**src/rtl/kmul_dot_acc.sv**
```systemverilog
// Dot-product accumulator for the 32x32 Karatsuba multiplier output stream.
// Optional KMUL_ACC_SAT_EN: clamp the accumulator on overflow instead of wrapping.
module kmul_dot_acc #(
    parameter int PW    = 64,
    parameter int GW    = 16,
    parameter int LEN_W = 8
) (
    input  logic                 clk,
    input  logic                 rst,
    input  logic                 in_valid,
    output logic                 in_ready,
    input  logic [PW-1:0]        in_prod,
    input  logic                 in_last,
    output logic                 out_valid,
    input  logic                 out_ready,
    output logic [PW+GW-1:0]     out_acc,
    output logic [LEN_W-1:0]     out_count,
    output logic                 out_ovf
);

    localparam int AW = PW + GW;
    localparam logic [LEN_W-1:0] CNT_MAX = '1;
    localparam logic [LEN_W-1:0] CNT_ONE = LEN_W'(1);

    typedef enum logic [1:0] {
        IDLE,
        ACC,
        HOLD
    } state_t;

    state_t state;
    state_t state_nxt;

    logic [AW-1:0]    acc;
    logic [LEN_W-1:0] cnt;
    logic             ovf;
    logic             accept;
    logic [AW:0]      sum;
    logic             carry;
    logic [AW-1:0]    acc_nxt;

    assign accept = in_valid & in_ready;
    assign sum    = {1'b0, acc} + {{(GW + 1){1'b0}}, in_prod};
    assign carry  = sum[AW];

`ifdef KMUL_ACC_SAT_EN
    // Once clamped, any further add either carries again or adds zero.
    assign acc_nxt = carry ? {AW{1'b1}} : sum[AW-1:0];
`else
    assign acc_nxt = sum[AW-1:0];
`endif

    always_ff @(posedge clk or posedge rst) begin
        if (rst) begin
            state <= IDLE;
        end else begin
            state <= state_nxt;
        end
    end

    always_comb begin
        state_nxt = state;
        unique case (state)
            IDLE: begin
                if (accept) begin
                    state_nxt = in_last ? HOLD : ACC;
                end
            end
            ACC: begin
                if (accept && in_last) begin
                    state_nxt = HOLD;
                end
            end
            HOLD: begin
                if (out_ready) begin
                    state_nxt = IDLE;
                end
            end
            default: state_nxt = IDLE;
        endcase
    end

    always_comb begin
        out_valid = 1'b0;
        in_ready  = 1'b1;
        unique case (state)
            IDLE: begin
                out_valid = 1'b0;
                in_ready  = 1'b1;
            end
            ACC: begin
                out_valid = 1'b0;
                in_ready  = 1'b1;
            end
            HOLD: begin
                out_valid = 1'b1;
                in_ready  = 1'b0;
            end
            default: begin
                out_valid = 1'b0;
                in_ready  = 1'b1;
            end
        endcase
    end

    // The first beat of a group restarts the datapath rather than adding to it.
    always_ff @(posedge clk or posedge rst) begin
        if (rst) begin
            acc <= '0;
            cnt <= '0;
            ovf <= 1'b0;
        end else if (accept) begin
            if (state == IDLE) begin
                acc <= {{GW{1'b0}}, in_prod};
                cnt <= CNT_ONE;
                ovf <= 1'b0;
            end else begin
                acc <= acc_nxt;
                ovf <= ovf | carry;
                if (cnt != CNT_MAX) begin
                    cnt <= cnt + CNT_ONE;
                end
            end
        end
    end

    assign out_acc   = acc;
    assign out_count = cnt;
    assign out_ovf   = ovf;

endmodule

```
**config.mk**
```make
export PLATFORM = ihp-sg13g2
export DESIGN_NAME = kmul_dot_acc
export DESIGN_NICKNAME = d
export VERILOG_FILES = /design/src/rtl/kmul_dot_acc.sv
export SDC_FILE = /design/constraint.sdc
export NUM_CORES = 1
export LEC_CHECK = 0
export ABC_AREA = 1
export BUFFER_PORTS_ARGS = -buffer_cell sg13g2_buf_4
export CAP_MARGIN = 30
export CORE_MARGIN = 20
export CORE_UTILIZATION = 55
export DETAILED_ROUTE_END_ITERATION = 16
export GPL_TIMING_DRIVEN = 1
export PLACE_DENSITY_LB_ADDON = 0.12
export RECOVER_POWER = 25
export SKIP_CTS_REPAIR_TIMING = 1
export SYNTH_ARGS = -nofsm -noshare
export SYNTH_HDL_FRONTEND = slang
export SYNTH_SLANG_ARGS = --single-unit
```
**constraint.sdc**
```tcl
create_clock -name clk -period 4.15 [get_ports clk]
set_clock_uncertainty 0.05 [all_clocks]
set_input_delay 0.2075 -clock clk [delete_from_list [all_inputs] [get_ports clk]]
set_output_delay 0.2075 -clock clk [all_outputs]
set_load 0.03 [all_outputs]
```
**ihp-sg13g2_excerpts/config.mk**
```make
# From ihp-sg13g2/config.mk (excerpt)
# A value set with ?= is a default, which the design's own settings replace.
export DONT_USE_CELLS += \
sg13g2_lgcp_1 \
sg13g2_sighold \
sg13g2_slgcp_1 \
sg13g2_dfrbp_2
export MIN_ROUTING_LAYER    ?= Metal2
export MAX_ROUTING_LAYER    ?= Metal5
```
**ihp-sg13g2_excerpts/tech.lef**
```lef
# From ihp-sg13g2/lef/sg13g2_tech.lef (excerpt)
LAYER Metal1
  TYPE ROUTING ;
  DIRECTION HORIZONTAL ;
  PITCH 0.42 ;
  WIDTH 0.16 ;
END Metal1
LAYER Metal2
  TYPE ROUTING ;
  DIRECTION VERTICAL ;
  PITCH 0.48 ;
  WIDTH 0.20 ;
END Metal2
LAYER Metal3
  TYPE ROUTING ;
  DIRECTION HORIZONTAL ;
  PITCH 0.42 ;
  WIDTH 0.20 ;
END Metal3
LAYER Metal4
  TYPE ROUTING ;
  DIRECTION VERTICAL ;
  PITCH 0.48 ;
  WIDTH 0.20 ;
END Metal4
LAYER Metal5
  TYPE ROUTING ;
  DIRECTION HORIZONTAL ;
  PITCH 0.42 ;
  WIDTH 0.20 ;
END Metal5
# From ihp-sg13g2/lef/sg13g2_stdcell.lef (excerpt)
SITE CoreSite
  CLASS CORE ;
  SIZE 0.48 BY 3.78 ;
END CoreSite
```
**ihp-sg13g2_excerpts/setRC.tcl**
```tcl
# From ihp-sg13g2/setRC.tcl (excerpt)
# Resistance in kohm and capacitance in pF, per um of wire. Final timing uses extracted values instead.
set_layer_rc -layer Metal2 -resistance 2.53519E-03 -capacitance 1.69121E-04
set_layer_rc -layer Metal3 -resistance 1.54329E-03 -capacitance 1.82832E-04
set_layer_rc -layer Metal4 -resistance 6.31424E-04 -capacitance 1.66454E-04
set_layer_rc -layer Metal5 -resistance 6.84051E-04 -capacitance 8.57431E-05
set_wire_rc -signal -resistance 2.07259E-03 -capacitance 1.73072E-04
set_wire_rc -clock -resistance 2.48603E-03 -capacitance 1.44812E-04
```
**ihp-sg13g2_excerpts/cells.lib**
```liberty
/* An excerpt, not the whole library; the values are those that the flow read. Cells: for some kinds
   of gate, the type with the most instances after synthesis of run 1. Some cells of the worst setup
   path after layout of run 1 are included. Delay tables are given for some arcs of that path.
   Further tables are examples, with their first few index points only. Everything else is left out.
   */
/* ihp-sg13g2/lib/sg13g2_stdcell_typ_1p20V_25C.lib */
library (sg13g2_stdcell_typ_1p20V_25C) {
  delay_model : table_lookup;
  capacitive_load_unit (1,pf);
  leakage_power_unit : "1pW";
  time_unit : "1ns";
  voltage_unit : "1V";
  nom_temperature : 25;
  nom_voltage : 1.2;
  operating_conditions (sg13g2_stdcell_typ_1p20V_25C) {
    process : 1;
    temperature : 25;
    voltage : 1.2;
  }
  power_lut_template (POWER_7x7ds1) {
    variable_1 : input_transition_time;
    variable_2 : total_output_net_capacitance;
  }
  lu_table_template (TIMING_DELAY_7x7ds1) {
    variable_1 : input_net_transition;
    variable_2 : total_output_net_capacitance;
  }
  cell (sg13g2_a21oi_1) {
    area : 9.072;
    cell_leakage_power : 114.477;
    pin (Y) {
      direction : "output";
      function : "!((A1*A2)+B1)";
    }
    pin (A1) {
      direction : "input";
      capacitance : 0.00301392;
    }
    pin (A2) {
      direction : "input";
      capacitance : 0.00304949;
    }
    pin (B1) {
      direction : "input";
      capacitance : 0.00287829;
    }
  }
  cell (sg13g2_inv_1) {
    area : 5.4432;
    cell_leakage_power : 63.0032;
    pin (Y) {
      direction : "output";
      function : "!(A)";
    }
    pin (A) {
      direction : "input";
      capacitance : 0.00286745;
    }
  }
  cell (sg13g2_nand2_1) {
    area : 7.2576;
    cell_leakage_power : 81.2456;
    pin (Y) {
      direction : "output";
      function : "!(A*B)";
      internal_power () {
        related_pin : "B";
        rise_power (POWER_7x7ds1) {
          index_1 ("0.0186, 0.0966, 0.174");
          index_2 ("0.001, 0.0234");
          values ( \
            "0.00191815, 0.00206323", \
            "0.00176814, 0.00192937", \
            "0.00188254, 0.00186873" \
          );
        }
      }
    }
    pin (A) {
      direction : "input";
      capacitance : 0.00288593;
    }
    pin (B) {
      direction : "input";
      capacitance : 0.00297812;
    }
  }
  cell (sg13g2_nand2_2) {
    area : 10.8864;
    pin (Y) {
      direction : "output";
      function : "!(A*B)";
      timing () {
        related_pin : "A";
        timing_sense : negative_unate;
        timing_type : combinational;
        cell_rise (TIMING_DELAY_7x7ds1) {
          index_1 ("0.0186, 0.0966, 0.174, 0.3294, 0.6408, 1.263, 2.5074");
          index_2 ("0.001, 0.0468, 0.078, 0.1296, 0.216, 0.36, 0.6");
          values ( \
            "0.0204448, 0.0866931, 0.130066, 0.201709, 0.321519, 0.521535, 0.854174", \
            "0.0389719, 0.129352, 0.17423, 0.246253, 0.366263, 0.566894, 0.898911", \
            "0.0479238, 0.162963, 0.213153, 0.287989, 0.408361, 0.608127, 0.94122", \
            "0.0586559, 0.215349, 0.278572, 0.365618, 0.493871, 0.696396, 1.0294", \
            "0.0700427, 0.290943, 0.376267, 0.490198, 0.644725, 0.866484, 1.20814", \
            "0.0791267, 0.387389, 0.510154, 0.665455, 0.870482, 1.14542, 1.53377", \
            "0.0791996, 0.503868, 0.678895, 0.90381, 1.19155, 1.56492, 2.05927" \
          );
        }
      }
    }
    pin (A) {
      direction : "input";
      capacitance : 0.00559162;
    }
    pin (B) {
      direction : "input";
      capacitance : 0.00571313;
    }
  }
  cell (sg13g2_nor2_1) {
    area : 7.2576;
    cell_leakage_power : 82.9235;
    pin (Y) {
      direction : "output";
      function : "!(A+B)";
      internal_power () {
        related_pin : "B";
        rise_power (POWER_7x7ds1) {
          index_1 ("0.0186, 0.0966");
          index_2 ("0.001, 0.0234, 0.039");
          values ( \
            "0.00214703, 0.00254861, 0.00255102", \
            "0.00206685, 0.00230515, 0.00233929" \
          );
        }
      }
    }
    pin (A) {
      direction : "input";
      capacitance : 0.00304068;
    }
    pin (B) {
      direction : "input";
      capacitance : 0.00291906;
    }
  }
  cell (sg13g2_nor2_2) {
    area : 10.8864;
    pin (Y) {
      direction : "output";
      function : "!(A+B)";
      timing () {
        related_pin : "B";
        timing_sense : negative_unate;
        timing_type : combinational;
        cell_rise (TIMING_DELAY_7x7ds1) {
          index_1 ("0.0186, 0.0966, 0.174, 0.3294, 0.6408, 1.263, 2.5074");
          index_2 ("0.001, 0.0234, 0.039, 0.0648, 0.108, 0.18, 0.3");
          values ( \
            "0.0310609, 0.0993172, 0.144975, 0.219761, 0.344584, 0.552478, 0.899323", \
            "0.0515849, 0.133242, 0.179925, 0.255235, 0.380412, 0.588677, 0.935714", \
            "0.062146, 0.161613, 0.212425, 0.289809, 0.415365, 0.623506, 0.970105", \
            "0.0767924, 0.204997, 0.266687, 0.354271, 0.486423, 0.696637, 1.04305", \
            "0.0960221, 0.26652, 0.346924, 0.456857, 0.612191, 0.839146, 1.19266", \
            "0.121341, 0.34647, 0.454533, 0.599503, 0.797765, 1.07213, 1.46405", \
            "0.153764, 0.45101, 0.594452, 0.790402, 1.05603, 1.41106, 1.90204" \
          );
        }
      }
    }
    pin (A) {
      direction : "input";
      capacitance : 0.00580332;
    }
    pin (B) {
      direction : "input";
      capacitance : 0.00560432;
    }
  }
  cell (sg13g2_o21ai_1) {
    area : 9.072;
    pin (Y) {
      direction : "output";
      function : "!((A1+A2)*B1)";
      timing () {
        related_pin : "A1";
        timing_sense : negative_unate;
        timing_type : combinational;
        cell_rise (TIMING_DELAY_7x7ds1) {
          index_1 ("0.0186, 0.0966, 0.174, 0.3294, 0.6408, 1.263, 2.5074");
          index_2 ("0.001, 0.0234, 0.039, 0.0648, 0.108, 0.18, 0.3");
          values ( \
            "0.0668415, 0.223627, 0.330984, 0.508018, 0.804765, 1.29807, 2.12143", \
            "0.0953483, 0.256032, 0.363672, 0.540956, 0.837477, 1.33134, 2.15476", \
            "0.113884, 0.283765, 0.391799, 0.569293, 0.86581, 1.36012, 2.18272", \
            "0.14018, 0.334521, 0.447091, 0.626565, 0.923634, 1.41808, 2.24234", \
            "0.177062, 0.419033, 0.545726, 0.737104, 1.04045, 1.5361, 2.35958", \
            "0.230108, 0.545586, 0.69841, 0.92049, 1.25197, 1.76604, 2.59242", \
            "0.311662, 0.729801, 0.929623, 1.20332, 1.59581, 2.17108, 3.04503" \
          );
        }
      }
    }
    pin (A1) {
      direction : "input";
      capacitance : 0.00337155;
    }
    pin (A2) {
      direction : "input";
      capacitance : 0.0033406;
    }
    pin (B1) {
      direction : "input";
      capacitance : 0.00320963;
    }
  }
}
```
## Word level (Yosys, flattened, before mapping)

Cells that the tools add are included.

| storage, ports and cells | value |
|---|---|
| bits in read-only memories | 0 |
| memory bits (writable) | 0 |
| latch bits | 0 |
| flip-flop bits (word level) | 91 |
| memories kept | 0 |

| cells by class | value |
|---|---|
| reductions and logical operators | 5 |
| mux-type cells | 11 |
| div/mod/pow operators | 0 |
| shift operators | 0 |
| add/subtract/negate cells | 2 |
| bitwise operators | 2 |
| multipliers | 0 |
| eq/ne operators | 6 |
| magnitude comparators | 0 |

Operator list:

| cell | count |
|---|---|
| 80-bit by 64-bit adder with 81-bit output | 1 |
| 80-bit two-way mux | 1 |
| 8-bit two-way mux | 2 |
| 8-bit by 1-bit adder with 8-bit output (second input constant) | 1 |
| 2-bit two-way mux | 4 |
| 8-bit inequality test (second input constant) | 1 |
| 2-bit inequality test (second input constant) | 3 |
| 2-bit one-hot mux with 3 select lines | 1 |
| 1-bit two-way mux | 3 |
| 3-bit AND reduction | 1 |
| 2-bit by 1-bit equality test with 1-bit output (second input constant) | 1 |
| 2-bit equality test (second input constant) | 1 |
| 2-bit logical NOT | 1 |
| 2-bit AND reduction | 1 |
| 2-bit nonzero test | 1 |
| 1-bit AND | 1 |
| 1-bit logical AND | 1 |
| 1-bit OR | 1 |

## Longest topological paths before layout

Gate-level depths: netlist of run 1.

| depth | value |
|---|---|
| depth after elaboration | 6 |
| mapped depth | 36 |
| gate-level depth less buffers | 36 |

## Least setup slack after synthesis of run 1

No wires, ideal clock.

| timing path | value |
|---|---|
| path kind | reg-to-reg |
| start | register acc[0] (netlist: out_acc[0]) |
| end | register acc[78] (netlist: out_acc[78]) |
| setup time | 120 ps |
| path buffers | 1 |
| cell stages (with the launch flop) | 34 |
| data required time | 3980 ps |
| slack | 1598 ps |
| clock period less this slack | 2552 ps |
| arrival time | 2382 ps |
| cell sequence | dfrbpq_1 > nand2_2 > o21ai_1 > nand2_2 > nand2_2 > nand3_1 > nand2b_2 > nand3_1 > nand2_2 > nand3_1 > nand2_2 > nand2_2 > nand2_2 > nand3_1 > nand2_2 > nand3_1 > nand2_2 > nand2_2 > nand2_2 > nand2b_2 > nand2b_2 > nand3_1 > nand2_2 > nand2_2 > nand2_2 > nand2_2 > a21oi_2 > nand2_2 > nor2_2 > and2_1 > buf_8 > nand3_1 > nand2_1 > nor2_1 |

| between the ends | value |
|---|---|
| cells in the longest elaborated chain, start to end | 2 |

RTL lines:

| what | RTL line | source |
|---|---|---|
| start: declaration | 34 | `logic [AW-1:0] acc;` |
| start signal: assignment | 114 | `acc <= {{GW{1'b0}}, in_prod};` |
| start signal: assignment | 118 | `acc <= acc_nxt;` |
| 80-bit by 64-bit adder with 81-bit output | 43 | `assign sum = {1'b0, acc} + {{(GW + 1){1'b0}}, in_prod};` |
| 80-bit two-way mux | 113 | `if (state == IDLE) begin` |

Every way passes these cells.
A chain may end at the register's enable or synchronous reset.

## Worst setup path after layout of run 1

| timing path | value |
|---|---|
| start | register acc[0] (netlist: out_acc[0]) |
| end | register acc[75] (netlist: out_acc[75]) |

The elaborated chain is that of the path after synthesis.

## Cells and area after synthesis of run 1, for the excerpt's cell types

Cells by type:

| library cell | count | total area (um^2) |
|---|---|---|
| nand2_1 | 170 | 1233.8 |
| nor2_1 | 170 | 1233.8 |
| inv_1 | 140 | 762.0 |
| a21oi_1 | 105 | 952.6 |
| o21ai_1 | 96 | 870.9 |
| nand2_2 | 35 | 381.0 |
| nor2_2 | 2 | 21.8 |
| types not in the excerpt (26) | 392 | 7694.3 |
| all cells | 1110 | 13150.2 |

## Worst setup path after layout of run 1, arc by arc

Extracted parasitics: loads include the wires, and delays are computed at the effective capacitance, not at the whole load.

| launch | value |
|---|---|
| path kind | reg-to-reg |
| clock arrival at the launching flip-flop | 0.2934 ns |

Arc by arc:

| library cell | pins | edge in and out | wire delay to the input (ns) | slew at the input (ns) | load (pF) | arc delay (ns) | arrival at the output (ns) |
|---|---|---|---|---|---|---|---|
| dfrbpq_1 | CLK to Q | rise to rise | 0.0000 | 0.0279 | 0.0162 | 0.2051 | 0.4985 |
| nand2_2 | B to Y | rise to fall | 0.0002 | 0.0741 | 0.0118 | 0.0761 | 0.5749 |
| o21ai_1 | A1 to Y | fall to rise | 0.0001 | 0.0501 | 0.0158 | 0.1833 | 0.7582 |
| nand2_2 | A to Y | rise to fall | 0.0002 | 0.1856 | 0.0073 | 0.0822 | 0.8406 |
| nand2_2 | A to Y | fall to rise | 0.0001 | 0.0598 | 0.0075 | 0.0414 | 0.8821 |
| nand3_1 | A to Y | rise to fall | 0.0001 | 0.0325 | 0.0093 | 0.0998 | 0.9820 |
| nand2b_2 | B to Y | fall to rise | 0.0001 | 0.0983 | 0.0072 | 0.0512 | 1.0332 |
| nand3_1 | A to Y | rise to fall | 0.0000 | 0.0393 | 0.0107 | 0.1111 | 1.1443 |
| nand2_2 | A to Y | fall to rise | 0.0001 | 0.1119 | 0.0071 | 0.0535 | 1.1979 |
| nand3_1 | A to Y | rise to fall | 0.0001 | 0.0415 | 0.0071 | 0.0892 | 1.2871 |
| nand2_2 | A to Y | fall to rise | 0.0001 | 0.0821 | 0.0121 | 0.0563 | 1.3435 |
| nand2_2 | A to Y | rise to fall | 0.0001 | 0.0445 | 0.0127 | 0.0621 | 1.4057 |
| [... 9 more ...] | n/a | n/a | n/a | n/a | n/a | n/a | n/a |
| nand3_1 | A to Y | rise to fall | 0.0005 | 0.0702 | 0.0072 | 0.1005 | 2.0843 |
| nand2_2 | A to Y | fall to rise | 0.0001 | 0.0870 | 0.0190 | 0.0709 | 2.1553 |
| nand2_2 | A to Y | rise to fall | 0.0003 | 0.0583 | 0.0059 | 0.0504 | 2.2060 |
| nand2_2 | A to Y | fall to rise | 0.0000 | 0.0365 | 0.0192 | 0.0530 | 2.2591 |
| nand2_2 | A to Y | rise to fall | 0.0003 | 0.0550 | 0.0147 | 0.0705 | 2.3298 |
| nand2_2 | A to Y | fall to rise | 0.0002 | 0.0592 | 0.0138 | 0.0520 | 2.3821 |
| nand2_2 | A to Y | rise to fall | 0.0001 | 0.0494 | 0.0142 | 0.0672 | 2.4494 |
| nor2_2 | B to Y | fall to rise | 0.0001 | 0.0614 | 0.0142 | 0.0870 | 2.5365 |
| nand2_2 | A to Y | rise to fall | 0.0001 | 0.0795 | 0.0162 | 0.0827 | 2.6194 |
| nor2b_2 | A to Y | fall to rise | 0.0001 | 0.0779 | 0.0168 | 0.0973 | 2.7168 |
| and3_1 | A to X | rise to rise | 0.0002 | 0.0919 | 0.0094 | 0.1483 | 2.8652 |
| nor3_2 | C to Y | rise to fall | 0.0001 | 0.0557 | 0.0036 | 0.0359 | 2.9012 |

| at the end point | value |
|---|---|
| arrival time | 2.9012 ns |
| data required time | 4.2742 ns |
| slack | 1.3730 ns |

==> flow_metrics.tcl, run 1 <==
set metrics [dict create \
    rsz0062_at_grt "false" \
    status "finished, violations left" \
    synth_simple_gate_area_share_pct 32.38 \
    grt_pass1_vias 7681 \
    htreeDepth 4 \
    io_pins 160 \
    postPlaceCellArea_um2 15590 \
    finalHoldViolCount 0 \
    drt_wl_total_mm 28.56 \
    cp_max_fo 4 \
    violations "fanout limit" \
    wl_metal2_mm 14.86 \
    cp_common_cell "nand2_2" \
    routed_via_density 5.867 \
    required_ps 4270 \
    nFillCells 1214 \
    die_height_um 194.6 \
    max_cap_viol_count 0 \
    core_um2 23300 \
    fin_crit_ps 2777 \
    design_area_um2 16220 \
    reg2reg_depth 32 \
    drt-wirelength-per-cell_um 21.75 \
    timing.final.crit_share_pct 66.92 \
    holdPathEnd "state[1]$_DFFE_PP0P_" \
    fin_ws_ps 1373 \
    p_clk_share_pct 19.0 \
    cts_tree "done" \
    slew_violations 0 \
    ys.flop_type "dfrbpq_1" \
    drt_first_pass_iters 4 \
    grt_pass1_wl_mm 46.13 \
    tritoncts.num_buffers 17 \
    metal3_length_mm 12.87 \
    start_kind "flip-flop" \
    switching_share_pct 35.93 \
    hp-class "in2reg" \
    ys_seq_area_share_pct 33.90 \
    layout-drive-gt1-share_pct 15.23 \
    maxSlewHeadroom_pct 86.68 \
    final_nets 1379 \
    multiInputGateArea_um2 7709 \
    critPathMaxStageDelay_ps 210 \
    reg2reg_slack_ps 1370 \
    clock_tree.buffer_depth 2 \
    p_sw_w 0.001607 \
    fp-row-count 40 \
    synth_compound_area_share_pct 19.71 \
    area_growth_pct 23.31 \
    synthMuxAreaShare_pct 0 \
    portBuffers 159 \
    grt_use_total_pct 10.11 \
    end_kind "flip-flop" \
    syn_area_um2 13150 \
    ys_types 33 \
    setup-tns-final_ps 0 \
    peakVddDrop_uv 4667 \
    die_area_um2 37880 \
    wl_metal4_um 760 \
    cellPowerDensity_nw_per_um2 275.8 \
    antenna_cells 0 \
    power_frac_seq_pct 37.7 \
    ys_warn_count 1 \
    regArea_um2 4458 \
    tightest_slew_ps 334.0 \
    r2r-start "out_acc[0]$_DFFE_PP0P_" \
    clockRootBuffer "buf_8" \
    clk-insertion-delay-late_ps 300 \
    p_int_w 0.002866 \
    combPwrFrac_pct 43.3 \
    setup_viol 0 \
    syn_avg_cell_area_um2 11.85 \
    gp_congestion 0.5584 \
    drv_fanout 1 \
    clock_sinks 91 \
    drc 0 \
    antenna_found_initial 0 \
    synth-seq-cells 91 \
    initial_core_util_pct 56.46 \
    drt.antenna.violating_nets 0 \
    n_tap_cell 0 \
    clk_pin_slew_ps 30 \
    hold_path_depth 3 \
    fp.dieW_um 194.6 \
    crit_type "reg2reg" \
    grt_start_max_net_pins 17 \
    r2r-end "out_acc[75]$_DFFE_PP0P_" \
    grt.overflow.total 0 \
    mostFrequentLayoutCells "nor2_1, nand2_1, inv_1" \
    place_ws_ps 1303 \
    synthesis.nets 1179 \
    arrival_ps 2900 \
    hpwl_mm 23.96 \
    syn-instance-count 1110 \
    synth-xor-area-share_pct 6.512 \
    post-route-util_pct 69.62 \
    vias 7703 \
    synth_comb_area_leader "simple AND/OR/NAND/NOR gates" \
    fmax_ghz 0.3601 \
    crit_slowest_cell "dfrbpq_1" \
    hp-start "in_last" \
    drtIter0Drc 458 \
    leakage_nw 541.6 \
]
-- layer usage --
metal   share of wire [%]  GRT usage, %  up-vias
Metal1                  -             -     4099
Metal5               0.27             0        -
Metal3                 45         16.49      139
Metal4                2.7       0.03489        8
Metal2                 52         24.85     3457
-- worst max path at each step --
stage | depth (start not counted) | from | endpoint
after detailed placement | 33 | in_prod[0] | out_acc[75]$_DFFE_PP0P_
after CTS | 32 | out_acc[0]$_DFFE_PP0P_ | out_acc[75]$_DFFE_PP0P_
after global placement | 37 | in_prod[0] | out_acc[61]$_DFFE_PP0P_
final | 32 | out_acc[0]$_DFFE_PP0P_ | out_acc[75]$_DFFE_PP0P_
after global routing | 35 | out_acc[0]$_DFFE_PP0P_ | out_acc[62]$_DFFE_PP0P_
after floorplan | 33 | out_acc[0]$_DFFE_PP0P_ | out_acc[78]$_DFFE_PP0P_
-- Yosys cell counts (2+ instances only) --
cell | number | share of area (%)
buf_1 | 22 | 1.2
or2_1 | 7 | 0.48
inv_1 | 140 | 5.8
buf_2 | 2 | 0.14
a221oi_1 | 3 | 0.33
nand4_1 | 5 | 0.41
xor2_1 | 8 | 0.88
dfrbpq_1 | 91 | 34
and2_1 | 12 | 0.83
a21oi_1 | 105 | 7.2
o21ai_1 | 96 | 6.6
nand3_1 | 31 | 2.1
nand2b_2 | 3 | 0.33
nand2_1 | 170 | 9.4
nor4_1 | 4 | 0.33
nor3_1 | 19 | 1.3
nand2b_1 | 16 | 1.1
and3_1 | 2 | 0.19
nand2_2 | 35 | 2.9
a22oi_1 | 63 | 5.2
a21oi_2 | 2 | 0.22
nor2b_1 | 42 | 2.9
nor3_2 | 2 | 0.25
xnor2_1 | 51 | 5.6
nor2_2 | 2 | 0.17
nor2_1 | 170 | 9.4
-- layout make-up --
class | count | share of cell area, %
multi-input cells | 852 | 47.53
flip-flops and latches | 91 | 27.49
repair buffers | 207 | 15.45
inverters | 141 | 4.743
clock buffers | 17 | 4.620
clock inverters | 5 | 0.1678
-- power groups by stage --
stage / clock network, W / logic, W / registers (W)
2_1_floorplan: 0 / 0.00112 / 0.00190
3_3_place_gp: 0 / 0.00195 / 0.00169
4_1_cts: 0.000869 / 0.00198 / 0.00169
6_report: 0.000849 / 0.00194 / 0.00169
3_5_place_dp: 0 / 0.00197 / 0.00170
5_1_grt: 0.000904 / 0.00214 / 0.00171
-- sequential cells by signal, summed over array words and instances (netlist names) --
register	count
out_acc	80
out_count	8
state	2
out_ovf	1
-- critical path, delay by kind of cell, from the launching register on --
kind / cells / cell delay [ps]
AOI/OAI and AO/OA: 1 / 180
and+or+nand+nor: 31 / 2220
DFF: 1 / 210
-- stage by stage --
| stage | instances | hold slack (ps) | total power (W) |
|---|---|---|---|
| 2_1_floorplan | 1110 | 193.5 | 0.003018 |
| 3_3_place_gp | 1290 | 203.9 | 0.003640 |
| 3_5_place_dp | 1290 | 206.5 | 0.003664 |
| 4_1_cts | 1312 | -12.72 | 0.004538 |
| 5_1_grt | 1313 | 12.33 | 0.004758 |
| 6_report | 1313 | 36.22 | 0.004474 |
-- cells by family (layout without fill, tap and decap cells) --
group | after synthesis | count (layout)
XOR/XNOR | 59 | 59
AO/OA/AOI/OAI | 270 | 270
flip-flops | 91 | 91
AND/OR/NAND/NOR | 523 | 523
buffers and inverters | 167 | 370
No activity file was read; power rests on OpenSTA's default activity.
==> run 2: changes to the inputs <==
--- a/config.mk
+++ b/config.mk
@@ -9,7 +9,7 @@
 export BUFFER_PORTS_ARGS = -buffer_cell sg13g2_buf_4
 export CAP_MARGIN = 30
 export CORE_MARGIN = 20
-export CORE_UTILIZATION = 55
+export CORE_UTILIZATION = 52
 export DETAILED_ROUTE_END_ITERATION = 16
 export GPL_TIMING_DRIVEN = 1
 export PLACE_DENSITY_LB_ADDON = 0.12
==> constraint.sdc (replaced) <==
create_clock -name clk -period 2.3 [get_ports clk]
set_clock_uncertainty 0.05 [all_clocks]
set_input_delay 0.115 -clock clk [delete_from_list [all_inputs] [get_ports clk]]
set_output_delay 0.115 -clock clk [all_outputs]
set_load 0.03 [all_outputs]
==> flow_metrics.tcl, run 2 (synthesis results as in run 1) <==
set metrics [dict create \
    status "finished, violations left" \
    violations "hold timing, fanout limit, setup timing" \
    holdWs_ps -7.793 \
    clk_pin_slew_ps 30 \
    io_pins 160 \
    antenna_found_initial 0 \
    initial_core_util_pct 53.42 \
    postPlaceCellArea_um2 16160 \
    tightest_slew_ps 372.6 \
    cpLargestDelayFamily "simple AND/OR/NAND/NOR gates" \
    peakVddDrop_uv 15440 \
    finalHoldViolCount 2 \
    cp_common_cell "nand2_2" \
    arrival_ps 2700 \
    maxSlewHeadroom_pct 85.14 \
    largest_register_ffs 80 \
    start_kind "flip-flop" \
    grt_pass1_vias 7854 \
    final_nets 1503 \
    portBuffers 159 \
    die_area_um2 39620 \
    die_height_um 199.0 \
    place_ws_ps -298.4 \
    grt_use_total_pct 10.18 \
    rsz0062_at_grt "true" \
    mostFrequentLayoutCells "nor2_1, buf_4, inv_1" \
    fp.dieW_um 199.0 \
    crit_type "reg2reg" \
    fin_ws_ps -274.6 \
    drt_first_pass_iters 7 \
    drc 0 \
    cp_max_fo 3 \
    grt_pass1_wl_mm 47.48 \
    routed_via_density 5.643 \
    area_growth_pct 36.03 \
    drt-wirelength-per-cell_um 21.80 \
    htreeDepth 4 \
    leakage_nw 542.9 \
    cts_tree "done" \
    clockRootBuffer "buf_8" \
    grt_start_max_net_pins 17 \
    path_buf_inv 2 \
    fmax_ghz 0.3884 \
    max_cap_viol_count 0 \
    fin_total_pwr_w 0.008587 \
    layout-drive-gt1-share_pct 20.04 \
    antenna_cells 0 \
    post-route-util_pct 72.66 \
    fp-row-count 41 \
    grt.overflow.total 0 \
    end_kind "flip-flop" \
    setup_viol 36 \
    clock_sinks 91 \
    final_common_cell "nor2_1" \
    tritoncts.num_buffers 17 \
    vias 8109 \
    required_ps 2430 \
    hp-class "in2reg" \
    crit_slowest_cell "dfrbpq_2" \
    design_area_um2 17890 \
    gp_congestion 0.5405 \
    clk-insertion-delay-late_ps 310 \
    drt_wl_total_mm 31.33 \
    clock_tree.buffer_depth 2 \
    n_tap_cell 0 \
    drv_fanout 1 \
    drt.antenna.violating_nets 0 \
    cellPowerDensity_nw_per_um2 479.9 \
    critPathMaxStageDelay_ps 190 \
    hpwl_mm 25.18 \
    drtIter0Drc 395 \
    core_um2 24620 \
    slew_violations 0 \
    timing.final.crit_share_pct 111.9 \
    fin_crit_ps 2575 \
]
[run 2: changes by cell type in the layout (fill, tap and decap cells not counted), sizes merged]
cell,before,now
buf,222,307
dlygate4sd3,1,40
[run 2: worst reg2reg max path, delay by kind of cell (launching register included)]
family / cells / stage delay [ps]
simple gates: 28 / 1780
buf+inv: 2 / 120
compound gates: 3 / 310
flops: 1 / 190
[run 2: final cells by class]
cell class / instances / area [um^2]
Multi-Input combinational cell: 852 / 7905
Fill cell: 1244 / 6731
Sequential cell: 91 / 4460
Timing Repair Buffer: 331 / 3970
Inverter: 141 / 780.2
Clock buffer: 17 / 749.3
Clock inverter: 5 / 27.22
[run 2: final timing paths]
path / startpoint / cells after the start / endpoint / slack (ps)
max in group asynchronous: rst / 4 / out_acc[54]$_DFFE_PP0P_ / 1360
worst min register to register: state[1]$_DFFE_PP0P_ / 1 / state[0]$_DFFE_PP0P_ / 220
worst min-delay path: in_prod[47] / 3 / out_acc[47]$_DFFE_PP0P_ / -8
worst max register to register: out_acc[0]$_DFFE_PP0P_ / 33 / out_acc[77]$_DFFE_PP0P_ / -270
min in group asynchronous: rst / 2 / state[0]$_DFFE_PP0P_ / 240
worst max-delay path: out_acc[0]$_DFFE_PP0P_ / 33 / out_acc[77]$_DFFE_PP0P_ / -270
[run 2: layer usage]
metal,GRT usage [%],routed length [um]
Metal3,16.05,13430
Metal4,0,819
Metal5,0,6
Metal2,25.73,17070
[run 2: metrics by stage]
step	cells	hold WS (ps)	setup TNS, ps
after floorplan	1110	146.3	-3788
after global routing	1437	1.134	-16610
after CTS	1378	-99.77	-8024
after global placement	1356	207.5	-4886
final	1437	-7.793	-6175
after detailed placement	1356	208.3	-7579
[run 2: where the power goes]
group,switching (W),internal [W]
Sequential,0.000292,0.00276
Combinational,0.00230,0.00168
Clock,0.000512,0.00105
Total,0.00310,0.00549
